$ cat config.mk
export PLATFORM = ihp-sg13g2
export DESIGN_NAME = gpr_file_mp_flat
export DESIGN_NICKNAME = d
export VERILOG_FILES = /design/src/rtl/gpr_pkg.sv /design/src/rtl/gpr_file_mp_if.sv /design/src/rtl/gpr_scoreboard.sv /design/src/rtl/gpr_file_mp.sv /design/src/flat_wrapper.sv
export SDC_FILE = /design/constraint.sdc
export NUM_CORES = 2
export LEC_CHECK = 0
export BUFFER_PORTS_ARGS = -buffer_cell sg13g2_buf_4
export CORE_MARGIN = 20
export CORE_UTILIZATION = 40
export DETAILED_ROUTE_END_ITERATION = 16
export PLACE_DENSITY = 0.54
export RECOVER_POWER = 50
export SYNTH_ARGS = -nofsm -noshare
export SYNTH_HDL_FRONTEND = slang
export SYNTH_SLANG_ARGS = --single-unit
$ cat constraint.sdc
create_clock -name Clk -period 1.4 [get_ports Clk]
set_clock_uncertainty 0.2 [all_clocks]
set_input_delay 0.07 -clock Clk [delete_from_list [all_inputs] [get_ports Clk]]
set_output_delay 0.07 -clock Clk [all_outputs]
set_load 0.02 [all_outputs]
$ cat src/rtl/gpr_pkg.sv
// -----------------------------------------------------------------------------
// gpr_pkg
//   Shared constants and helpers for the multi-port general-purpose register
//   file (gpr_file_mp) and its pending-write scoreboard.
//   Contents:
//     GPR_ZERO          address of the hardwired-zero register
//     GPR_DW_DEFAULT    default data width
//     GPR_NREG_DEFAULT  default register count
//     gpr_aw()          address width for a given register count
// -----------------------------------------------------------------------------
package gpr_pkg;

   localparam int GPR_ZERO         = 0;
   localparam int GPR_DW_DEFAULT   = 32;
   localparam int GPR_NREG_DEFAULT = 32;

   // Address width for nreg registers; a two-entry file still needs one bit.
   function automatic int gpr_aw(input int nreg);
      return (nreg <= 2) ? 1 : $clog2(nreg);
   endfunction

endpackage : gpr_pkg

$ cat src/rtl/gpr_file_mp_if.sv
// -----------------------------------------------------------------------------
// gpr_file_mp_if
//   Bundles the read, write and issue signals of the multi-port register file.
//   The master side (decode / writeback) drives addresses, write data and the
//   issue strobe; the slave side (the register file) returns read data, the
//   per-read-port Busy flags and the write-conflict flag.
//   Signals:
//     RA          NR*AW  read addresses, port i at [i*AW +: AW]
//     RD          NR*DW  read data, port i at [i*DW +: DW]
//     WE          NW     write enable per write port
//     WA          NW*AW  write addresses
//     WD          NW*DW  write data
//     Issue_V     1      an instruction writing Issue_A issues this cycle
//     Issue_A     AW     destination register of the issued instruction
//     Busy        NR     read port source has an outstanding write
//     Wr_Conflict 1      two enabled write ports share a nonzero address
// -----------------------------------------------------------------------------
interface gpr_file_mp_if
   import gpr_pkg::*;
#(
   parameter int DW   = GPR_DW_DEFAULT,
   parameter int NREG = GPR_NREG_DEFAULT,
   parameter int NR   = 2,
   parameter int NW   = 1,
   parameter int AW   = gpr_aw(NREG)
);

   logic [NR*AW-1:0] RA;
   logic [NR*DW-1:0] RD;
   logic [NW-1:0]    WE;
   logic [NW*AW-1:0] WA;
   logic [NW*DW-1:0] WD;
   logic             Issue_V;
   logic [AW-1:0]    Issue_A;
   logic [NR-1:0]    Busy;
   logic             Wr_Conflict;

   modport master (
      output RA, WE, WA, WD, Issue_V, Issue_A,
      input  RD, Busy, Wr_Conflict
   );

   modport slave (
      input  RA, WE, WA, WD, Issue_V, Issue_A,
      output RD, Busy, Wr_Conflict
   );

endinterface : gpr_file_mp_if

$ cat src/rtl/gpr_scoreboard.sv
// -----------------------------------------------------------------------------
// gpr_scoreboard
//   One pending bit per nonzero register. A bit is set when an instruction
//   targeting that register issues and cleared when any write port writes it
//   back; a same-cycle issue wins over the writeback so the newer producer is
//   still tracked. Busy tells the stall unit that a read port's source is not
//   yet available (unless the value is being bypassed this very cycle).
//   Ports:
//     Clk          clock
//     Rst          synchronous active-high reset (clears every pending bit)
//     ra_i         NR*AW  read addresses
//     we_i         NW     write enables
//     wa_i         NW*AW  write addresses
//     issue_v_i    1      issue strobe
//     issue_a_i    AW     issue destination
//     busy_o       NR     per read port hazard flag
// -----------------------------------------------------------------------------
module gpr_scoreboard
   import gpr_pkg::*;
#(
   parameter int NREG   = GPR_NREG_DEFAULT,
   parameter int NR     = 2,
   parameter int NW     = 1,
   parameter int BYPASS = 1,
   parameter int AW     = gpr_aw(NREG)
) (
   input  logic             Clk,
   input  logic             Rst,
   input  logic [NR*AW-1:0] ra_i,
   input  logic [NW-1:0]    we_i,
   input  logic [NW*AW-1:0] wa_i,
   input  logic             issue_v_i,
   input  logic [AW-1:0]    issue_a_i,
   output logic [NR-1:0]    busy_o
);

   logic [NREG-1:1] pend_q;
   logic [NREG-1:1] pend_d;
   logic [NREG-1:0] pend_full;

   // Register 0 has no pending bit; padding a constant zero lets the read
   // address index the vector directly.
   assign pend_full = {pend_q, 1'b0};

   // NOTE: combinational blocks assign a default to every output first, so no
   // path leaves a value unassigned and no latch is inferred.
   always_comb begin
      pend_d = pend_q;
      for (int r = 1; r < NREG; r++) begin
         for (int j = 0; j < NW; j++) begin
            if (we_i[j] && wa_i[j*AW +: AW] == AW'(r)) begin
               pend_d[r] = 1'b0;
            end
         end
         // Evaluated after the clear so a same-cycle issue keeps the bit set.
         if (issue_v_i && issue_a_i == AW'(r)) begin
            pend_d[r] = 1'b1;
         end
      end
   end

   // NOTE: sequential state is updated with non-blocking assignments only, so
   // every flop samples pre-edge values regardless of statement order.
   always_ff @(posedge Clk) begin
      if (Rst) begin
         pend_q <= '0;
      end else begin
         pend_q <= pend_d;
      end
   end

   always_comb begin
      busy_o = '0;
      for (int i = 0; i < NR; i++) begin
         logic          hit;
         logic [AW-1:0] ra;
         ra  = ra_i[i*AW +: AW];
         hit = 1'b0;
         for (int j = 0; j < NW; j++) begin
            if (we_i[j] && wa_i[j*AW +: AW] == ra) begin
               hit = 1'b1;
            end
         end
         if (ra != AW'(GPR_ZERO)) begin
            busy_o[i] = pend_full[ra] & ~((BYPASS != 0) & hit);
         end
      end
   end

endmodule : gpr_scoreboard

$ cat src/rtl/gpr_file_mp.sv
// -----------------------------------------------------------------------------
// gpr_file_mp
//   Multi-port general-purpose register file: NR combinational read ports,
//   NW write ports committing on the rising clock edge, optional same-cycle
//   write-to-read bypass, and a pending-write scoreboard for hazard detection.
//   Register 0 always reads zero and ignores writes. When several enabled
//   write ports target the same register the highest port index wins and
//   Wr_Conflict is raised for that cycle.
//   Ports:
//     Clk   clock, all state updates on posedge
//     Rst   synchronous active-high reset (registers and pending bits cleared)
//     bus   gpr_file_mp_if slave: RA/RD, WE/WA/WD, Issue_V/Issue_A,
//           Busy, Wr_Conflict
// -----------------------------------------------------------------------------
module gpr_file_mp
   import gpr_pkg::*;
#(
   parameter int DW     = GPR_DW_DEFAULT,
   parameter int NREG   = GPR_NREG_DEFAULT,
   parameter int NR     = 2,
   parameter int NW     = 1,
   parameter int BYPASS = 1,
   // Derived from NREG; leave at its default.
   parameter int AW     = gpr_aw(NREG)
) (
   input  logic          Clk,
   input  logic          Rst,
   gpr_file_mp_if.slave  bus
);

   logic [AW-1:0] ra [NR];
   logic [AW-1:0] wa [NW];
   logic [DW-1:0] wd [NW];

   logic [DW-1:0] regs_q [NREG-1:1];
   logic [DW-1:0] regs_d [NREG-1:1];

   logic [NR*DW-1:0] rd_flat;
   logic             conflict;

   // Split the flat interface vectors into per-port fields.
   always_comb begin
      for (int i = 0; i < NR; i++) begin
         ra[i] = bus.RA[i*AW +: AW];
      end
      for (int j = 0; j < NW; j++) begin
         wa[j] = bus.WA[j*AW +: AW];
         wd[j] = bus.WD[j*DW +: DW];
      end
   end

   // Write ports are scanned in ascending order so the highest enabled port
   // targeting a register supplies its next value. Register 0 has no storage,
   // which is what makes writes to it disappear.
   always_comb begin
      for (int r = 1; r < NREG; r++) begin
         regs_d[r] = regs_q[r];
         for (int j = 0; j < NW; j++) begin
            if (bus.WE[j] && wa[j] == AW'(r)) begin
               regs_d[r] = wd[j];
            end
         end
      end
   end

   // NOTE: the storage is a flop array rather than a RAM macro, so clearing
   // every entry on reset is legal here; a RAM-based file could not do this.
   always_ff @(posedge Clk) begin
      if (Rst) begin
         for (int r = 1; r < NREG; r++) begin
            regs_q[r] <= '0;
         end
      end else begin
         regs_q <= regs_d;
      end
   end

   // Read muxes: zero register first, then array, then (optionally) the
   // highest-indexed write port hitting the same address.
   always_comb begin
      rd_flat = '0;
      for (int i = 0; i < NR; i++) begin
         logic [DW-1:0] val;
         val = '0;
         if (ra[i] != AW'(GPR_ZERO)) begin
            val = regs_q[ra[i]];
            if (BYPASS != 0) begin
               for (int j = 0; j < NW; j++) begin
                  if (bus.WE[j] && wa[j] == ra[i]) begin
                     val = wd[j];
                  end
               end
            end
         end
         rd_flat[i*DW +: DW] = val;
      end
   end

   // Pairwise compare of enabled write ports; writes to register 0 never
   // conflict because they are discarded anyway.
   always_comb begin
      conflict = 1'b0;
      for (int j = 0; j < NW; j++) begin
         for (int k = j + 1; k < NW; k++) begin
            if (bus.WE[j] && bus.WE[k] && wa[j] == wa[k] &&
                wa[j] != AW'(GPR_ZERO)) begin
               conflict = 1'b1;
            end
         end
      end
   end

   assign bus.RD          = rd_flat;
   assign bus.Wr_Conflict = conflict;

   gpr_scoreboard #(
      .NREG   (NREG),
      .NR     (NR),
      .NW     (NW),
      .BYPASS (BYPASS),
      .AW     (AW)
   ) u_scoreboard (
      .Clk       (Clk),
      .Rst       (Rst),
      .ra_i      (bus.RA),
      .we_i      (bus.WE),
      .wa_i      (bus.WA),
      .issue_v_i (bus.Issue_V),
      .issue_a_i (bus.Issue_A),
      .busy_o    (bus.Busy)
   );

endmodule : gpr_file_mp
$ cat src/flat_wrapper.sv
// flat-port wrapper written by rule: the top's interface ports become plain ports
module gpr_file_mp_flat import gpr_pkg::*;
#(
   parameter int DW     = GPR_DW_DEFAULT,
   parameter int NREG   = GPR_NREG_DEFAULT,
   parameter int NR     = 2,
   parameter int NW     = 1,
   parameter int BYPASS = 1,
                                              
   parameter int AW     = gpr_aw(NREG)
)
  (Clk, Rst, bus_RA, bus_WE, bus_WA, bus_WD, bus_Issue_V, bus_Issue_A, bus_RD, bus_Busy, bus_Wr_Conflict);
  gpr_file_mp_if #(.DW(DW), .NREG(NREG), .NR(NR), .NW(NW), .AW(AW)) bus_i ();
  input  logic Clk;
  input  logic Rst;
  input wire logic [$bits(bus_i.RA)-1:0] bus_RA;
  input wire logic [$bits(bus_i.WE)-1:0] bus_WE;
  input wire logic [$bits(bus_i.WA)-1:0] bus_WA;
  input wire logic [$bits(bus_i.WD)-1:0] bus_WD;
  input wire logic [$bits(bus_i.Issue_V)-1:0] bus_Issue_V;
  input wire logic [$bits(bus_i.Issue_A)-1:0] bus_Issue_A;
  output wire logic [$bits(bus_i.RD)-1:0] bus_RD;
  output wire logic [$bits(bus_i.Busy)-1:0] bus_Busy;
  output wire logic [$bits(bus_i.Wr_Conflict)-1:0] bus_Wr_Conflict;
  assign bus_i.RA = bus_RA;
  assign bus_i.WE = bus_WE;
  assign bus_i.WA = bus_WA;
  assign bus_i.WD = bus_WD;
  assign bus_i.Issue_V = bus_Issue_V;
  assign bus_i.Issue_A = bus_Issue_A;
  assign bus_RD = bus_i.RD;
  assign bus_Busy = bus_i.Busy;
  assign bus_Wr_Conflict = bus_i.Wr_Conflict;
  gpr_file_mp #(.DW(DW), .NREG(NREG), .NR(NR), .NW(NW), .BYPASS(BYPASS), .AW(AW)) u_core (.Clk(Clk), .Rst(Rst), .bus(bus_i));
endmodule
Word-level counts from Yosys, hierarchy flattened:

Index checks and enable logic that the tools add are counted.

* bits in read-only memories: 0
* memory bits (writable): 0
* memories: 0
* bits in latches: 0
* flip-flop bits (word level): 1023

* $add $sub $neg: 0
* multiplexer cells: 78
* multiply operators: 0
* bitwise operators: 4
* order comparisons: 2
* shift-type cells: 0
* div/mod/pow operators: 0
* equal/unequal tests: 64
* reduce and logical (&&, ||, !) cells: 97

Operators with widths (count)
* $bmux 32 s5: 2
* $mux 32: 6
* $eq 5x5->1 const B: 32
* $eq 5x4->1 const B: 16
* $mux 1: 68
* $logic_and 1x1->1: 64
* $reduce_bool 2->1: 31
* $eq 5x3->1 const B: 8
* $eq 5x2->1 const B: 4
* $lt 5x6->1 const B: 2
* $bmux 1 s5: 2
* $eq 5x1->1 const B: 2
* $eq 5x5->1: 2
* $reduce_bool 5->1: 2
* $and 1x1->1: 2
* $not 1->1: 2

Logic depth before layout (Yosys ltp):

* depth in word-level cells: 6
* gate-level depth with buffers: 10

By module:

Synthesis repeated with hierarchy kept, for this count alone.

* cells, all modules: 6458
* area total of the unflattened synthesis: 114496.3 um^2

Modules (own cells, without submodules)
* gpr_file_mp: instances 1, seq. area each 48596.9 um^2, cells each 6209, area an instance 110371.2 um^2
* gpr_scoreboard: instances 1, seq. area each 1518.7 um^2, cells each 249, area an instance 4125.1 um^2

Least setup slack after synthesis:

No wires, ideal clock.

* kind: input port to output port
* start: input port bus_RA[9]
* end: output port bus_RD[34]
* buffers on the path: 4
* data arrival time: 1.095 ns
* cell stages on the path: 10
* setup slack: 0.035 ns
* cell sequence: buf_4 -> xor2_1 -> nor4_2 -> nand3_1 -> buf_8 -> o21ai_1 -> buf_8 -> buf_16 -> or4_1 -> o21ai_1

* longest elaborated chain between the ends: 4
* elaborated cells on any way between the ends: 7

RTL lines
* from (decl): RTL line flat_wrapper.sv:16 `input wire logic [$bits(bus_i.RA)-1:0] bus_RA;`
* $bmux 32 s5 / $eq 5x5->1 (equally long branches): RTL line gpr_file_mp.sv:86, gpr_file_mp.sv:89
* $mux 32 (implied by the code) / $logic_and 1x1->1 (equally long branches): RTL line gpr_file_mp.sv:86, gpr_file_mp.sv:89
* $mux 32: RTL line gpr_file_mp.sv:89 `if (bus.WE[j] && wa[j] == ra[i]) begin`
* $mux 32 *: RTL line gpr_file_mp.sv:85 `if (ra[i] != AW'(GPR_ZERO)) begin`
* to (decl): RTL line flat_wrapper.sv:22 `output wire logic [$bits(bus_i.RD)-1:0] bus_RD;`

Every way passes the cells marked *; elsewhere a longest branch is shown, timed or not. The select of a mux whose other input is x is not followed.

==> metrics.md <==
| Metric | Value |
|---|---|
| Crit. Startpoint | `u_core.regs_q[593]` |
| Worst skew pair latency | `about 0.44 ns` |
| Final Util | `0.535` |
| Num tapcells | `0` |
| Gpl congestion | `about 0.54` |
| Remaining Overflow, GRT | `0` |
| Register area share after synthesis | `0.439` |
| Tcrit/Tclk final | `1.58` |
| Clk sink count | `slightly above 1000` |
| Wire length per cell | `between 40 and 50 um` |
| Total GRT Usage | `0.148` |
| Worst setup margin | `-0.814 ns` |
| GRT busiest layer | `Metal2` |
| Leakage | `9.27 uW` |
| CTS tree | `done` |
| Max-fanout violation count | `1` |
| Reg2reg path depth | `26` |
| # IOs | `123` |
| Buffers added on ports | `between 100 and 150` |
| Largest net degree at the start of global routing | `17` |
| Design Area, Final | `about 150000 sq um` |
| Fin nets | `between 9000 and 10000` |
| Failing checks | `fanout limit, setup timing` |
| Fmax | `roughly 450 MHz` |
| Clk buf depth | `4` |
| P&R area growth vs syn | `32.3%` |
| First-pass GRT wire length | `~530000 um` |
| Root Buffer | `buf_16` |
| Die ar. | `about 330000 sq um` |
| Via count | `roughly 60000` |
| Max VDD drop | `37.7 mV` |
| Share of cells above drive strength 1 | `0.194` |
| Slew HR | `0.783` |
| Metal3 GRT Util | `0.245` |
| Worst-Margin Slew | `~0.55 ns` |
| DR DRC count | `0` |
| Grt Metal2 use | `0.342` |
| Drt pass-1 iters | `7` |
| Vias in the first global route | `approximately 59000` |
| Crit path time final | `2.21 ns` |
| Ys Warns | `1` |
| Vias per cell | `~6.5` |
| Crit path kind | `flop to flop` |
| Synth Flop Type | `dfrbpq_1` |
| Routed Metal3 length | `178000 um` |
| Hpwl dp | `roughly 300000 um` |
| FF-to-FF setup slack | `-0.81 ns` |
| Status | `complete, but fails checks` |
| RSZ-0062 raised after global routing | `true` |
| CP startpoint kind | `flop` |
| Metal2 wire length | `182000 um` |
| Final setup violation count | `about 900` |
| Worst-path clk slew | `~0.030 ns` |
| CP Max Fanout | `2` |
| Die Height | `~570 um` |
| Max-slew violations | `0` |
| Die W | `574 um` |
| Cells after DPL | `approximately 9000` |
| Initial Utilization | `0.404` |
| Post-synthesis average cell area | `approximately 18 sq um` |
| Worst setup EP type | `flop` |
| Post-route ant nets | `0` |
| 1st-iter DRT viols | `between 4000 and 5000` |
| GR Layer Usage Metal4 | `0.0118` |
| #FFs+latches synth | `1023` |
| Crit path to | `u_core.regs_q[593]` |
| Fin. Hold Viols | `0` |
| Post-Syn Instances | `6361` |
| CP Data Arrival Time | `2.32 ns` |
| Antenna violations before repair | `5` |
| Layout Cells excl Fill | `approximately 9300` |
| Worst R2R Start | `u_core.regs_q[593]` |
| CTS HTree Levels | `5` |
| Post-Synthesis Cell Area | `114000 sq um` |
| Total Wirelength | `slightly below 400000 um` |
| Min-Delay Path Class | `input port to flop` |
| Row count | `140` |
| Antenna diodes | `0` |
| Cts bufs inserted | `between 150 and 200` |
| WP data required | `approximately 1.5 ns` |
| Placed Area | `~140000 sq um` |
| Metal4 routed WL | `~27000 um` |
| Reg2reg end | `u_core.regs_q[593]` |
| MaxCap Viol Count | `0` |
| Cell Pwr Density | `501 nW/um^2` |
| Core area | `~280000 sq um` |
| Unique cell type count in the Yosys netlist | `42` |
power breakdown:
group          internal (uW)  switching, uW
logic                   3560           3780
clock network          18400           9960
registers              39900           96.6
total                  61900          13800
repair_timing:
action,4_1_cts,5_1_grt
hold buffers,66,1
endpoints found under the hold margin,1023,206
resized for setup,370,143
pin swaps,148,104
setup buffers,91,16
endpoints found under the setup margin,66,461
how the worst min path moves through the flow:
stage                   start                        endpoint  cells after the start
4_1_cts        bus_Issue_A[3]  u_core.u_scoreboard.pend_q[12]                      6
3_3_place_gp        bus_WD[1]               u_core.regs_q[33]                      3
3_5_place_dp        bus_WD[1]               u_core.regs_q[33]                      3
6_report            bus_WA[1]              u_core.regs_q[113]                      7
5_1_grt             bus_WA[1]              u_core.regs_q[113]                      7
2_1_floorplan      bus_WD[24]               u_core.regs_q[24]                      3
per-stage QoR:
stage	setup slack (ns)	total power, uW	setup TNS (ns)	hold slack, ns
6_report	-0.814	75700	-136.18	0.0879
5_1_grt	-0.984	77000	-138.67	0.0274
4_1_cts	-0.884	75500	-124.84	0.000729
3_5_place_dp	-1.01	47200	-209.61	0.0931
3_3_place_gp	-1.03	47100	-136.74	0.0874
2_1_floorplan	0.0348	44300	0	0.0452
cell families (layout without fill, tap and decap cells):
| group | count (synthesis) | after routing | synth area share |
|---|---|---|---|
| AND/OR/NAND/NOR | 2576 | 2576 | 0.174 |
| AO/OA/AOI/OAI | 1383 | 1383 | 0.120 |
| other | 2 | 1024 | 0.000127 |
| XOR/XNOR | 10 | 10 | 0.00127 |
| flip-flops | 1023 | 1023 | 0.439 |
| multiplexers | 589 | 589 | 0.173 |
| buffers and inverters | 778 | 2678 | 0.0927 |
cells in the final DEF, fill, tap and decap left out, types with 102 or more instances in the layout:
cell | synthesis | routed
a21oi_2 | 90 | 115
mux4_1 | 453 | 453
nand2b_1 | 109 | 107
buf_4 | 220 | 261
buf_1 | 206 | 1333
nand2_2 | 95 | 102
mux2_1 | 136 | 130
tiehi | 1 | 1023
buf_16 | 17 | 263
dfrbpq_2 | 0 | 198
nand2_1 | 1973 | 1966
a21oi_1 | 953 | 928
nor2_1 | 160 | 133
buf_8 | 147 | 390
o21ai_1 | 142 | 142
buf_2 | 175 | 352
dfrbpq_1 | 1023 | 825
critical path, stage by stage, from the launching register on:
cell and delay (ns):
dfrbpq_2 0.19, buf_2 0.08, buf_1 0.07, buf_1 0.06, buf_1 0.07, buf_1 0.06
buf_1 0.06, buf_1 0.06, buf_1 0.06, buf_1 0.06, buf_1 0.06, buf_1 0.06
buf_1 0.08, buf_1 0.08, buf_1 0.07, buf_1 0.06, buf_1 0.06, buf_1 0.06
buf_1 0.06, buf_1 0.06, buf_1 0.07, buf_1 0.07, buf_1 0.07, buf_1 0.06
buf_1 0.06, nand2_1 0.06, a21oi_2 0.07
final cells by class:
type,count,area [sq um]
Clock buffer,177,8030
Clock inverter,1,5.44
Fill cell,15559,132000
Inverter,13,90.7
Multi-Input combinational cell,4558,54300
Sequential cell,1023,50500
Tie cell,1024,7430
Timing Repair Buffer,2487,30800
registers in the layout, summed over array words and instances, names as in the netlist:
name,cells
u_core.u_scoreboard.pend_q,31
u_core.regs_q,992
per-layer routing:
metal   vias up  share of wire
Metal5        -         0.0014
Metal4       56          0.071
Metal3     2820           0.46
Metal2    29203           0.47
Metal1    28259              -
cells in the mapped netlist (90+ instances only):
library cell | count | share of area
a21oi_1 | 953 | 0.076
a21oi_2 | 90 | 0.011
buf_1 | 206 | 0.013
buf_2 | 175 | 0.014
buf_4 | 220 | 0.028
buf_8 | 147 | 0.030
dfrbpq_1 | 1023 | 0.44
mux2_1 | 136 | 0.022
mux4_1 | 453 | 0.15
nand2_1 | 1973 | 0.13
nand2_2 | 95 | 0.0091
nand2b_1 | 109 | 0.0087
nor2_1 | 160 | 0.010
o21ai_1 | 142 | 0.011
Power figures use the tool's default switching activity.
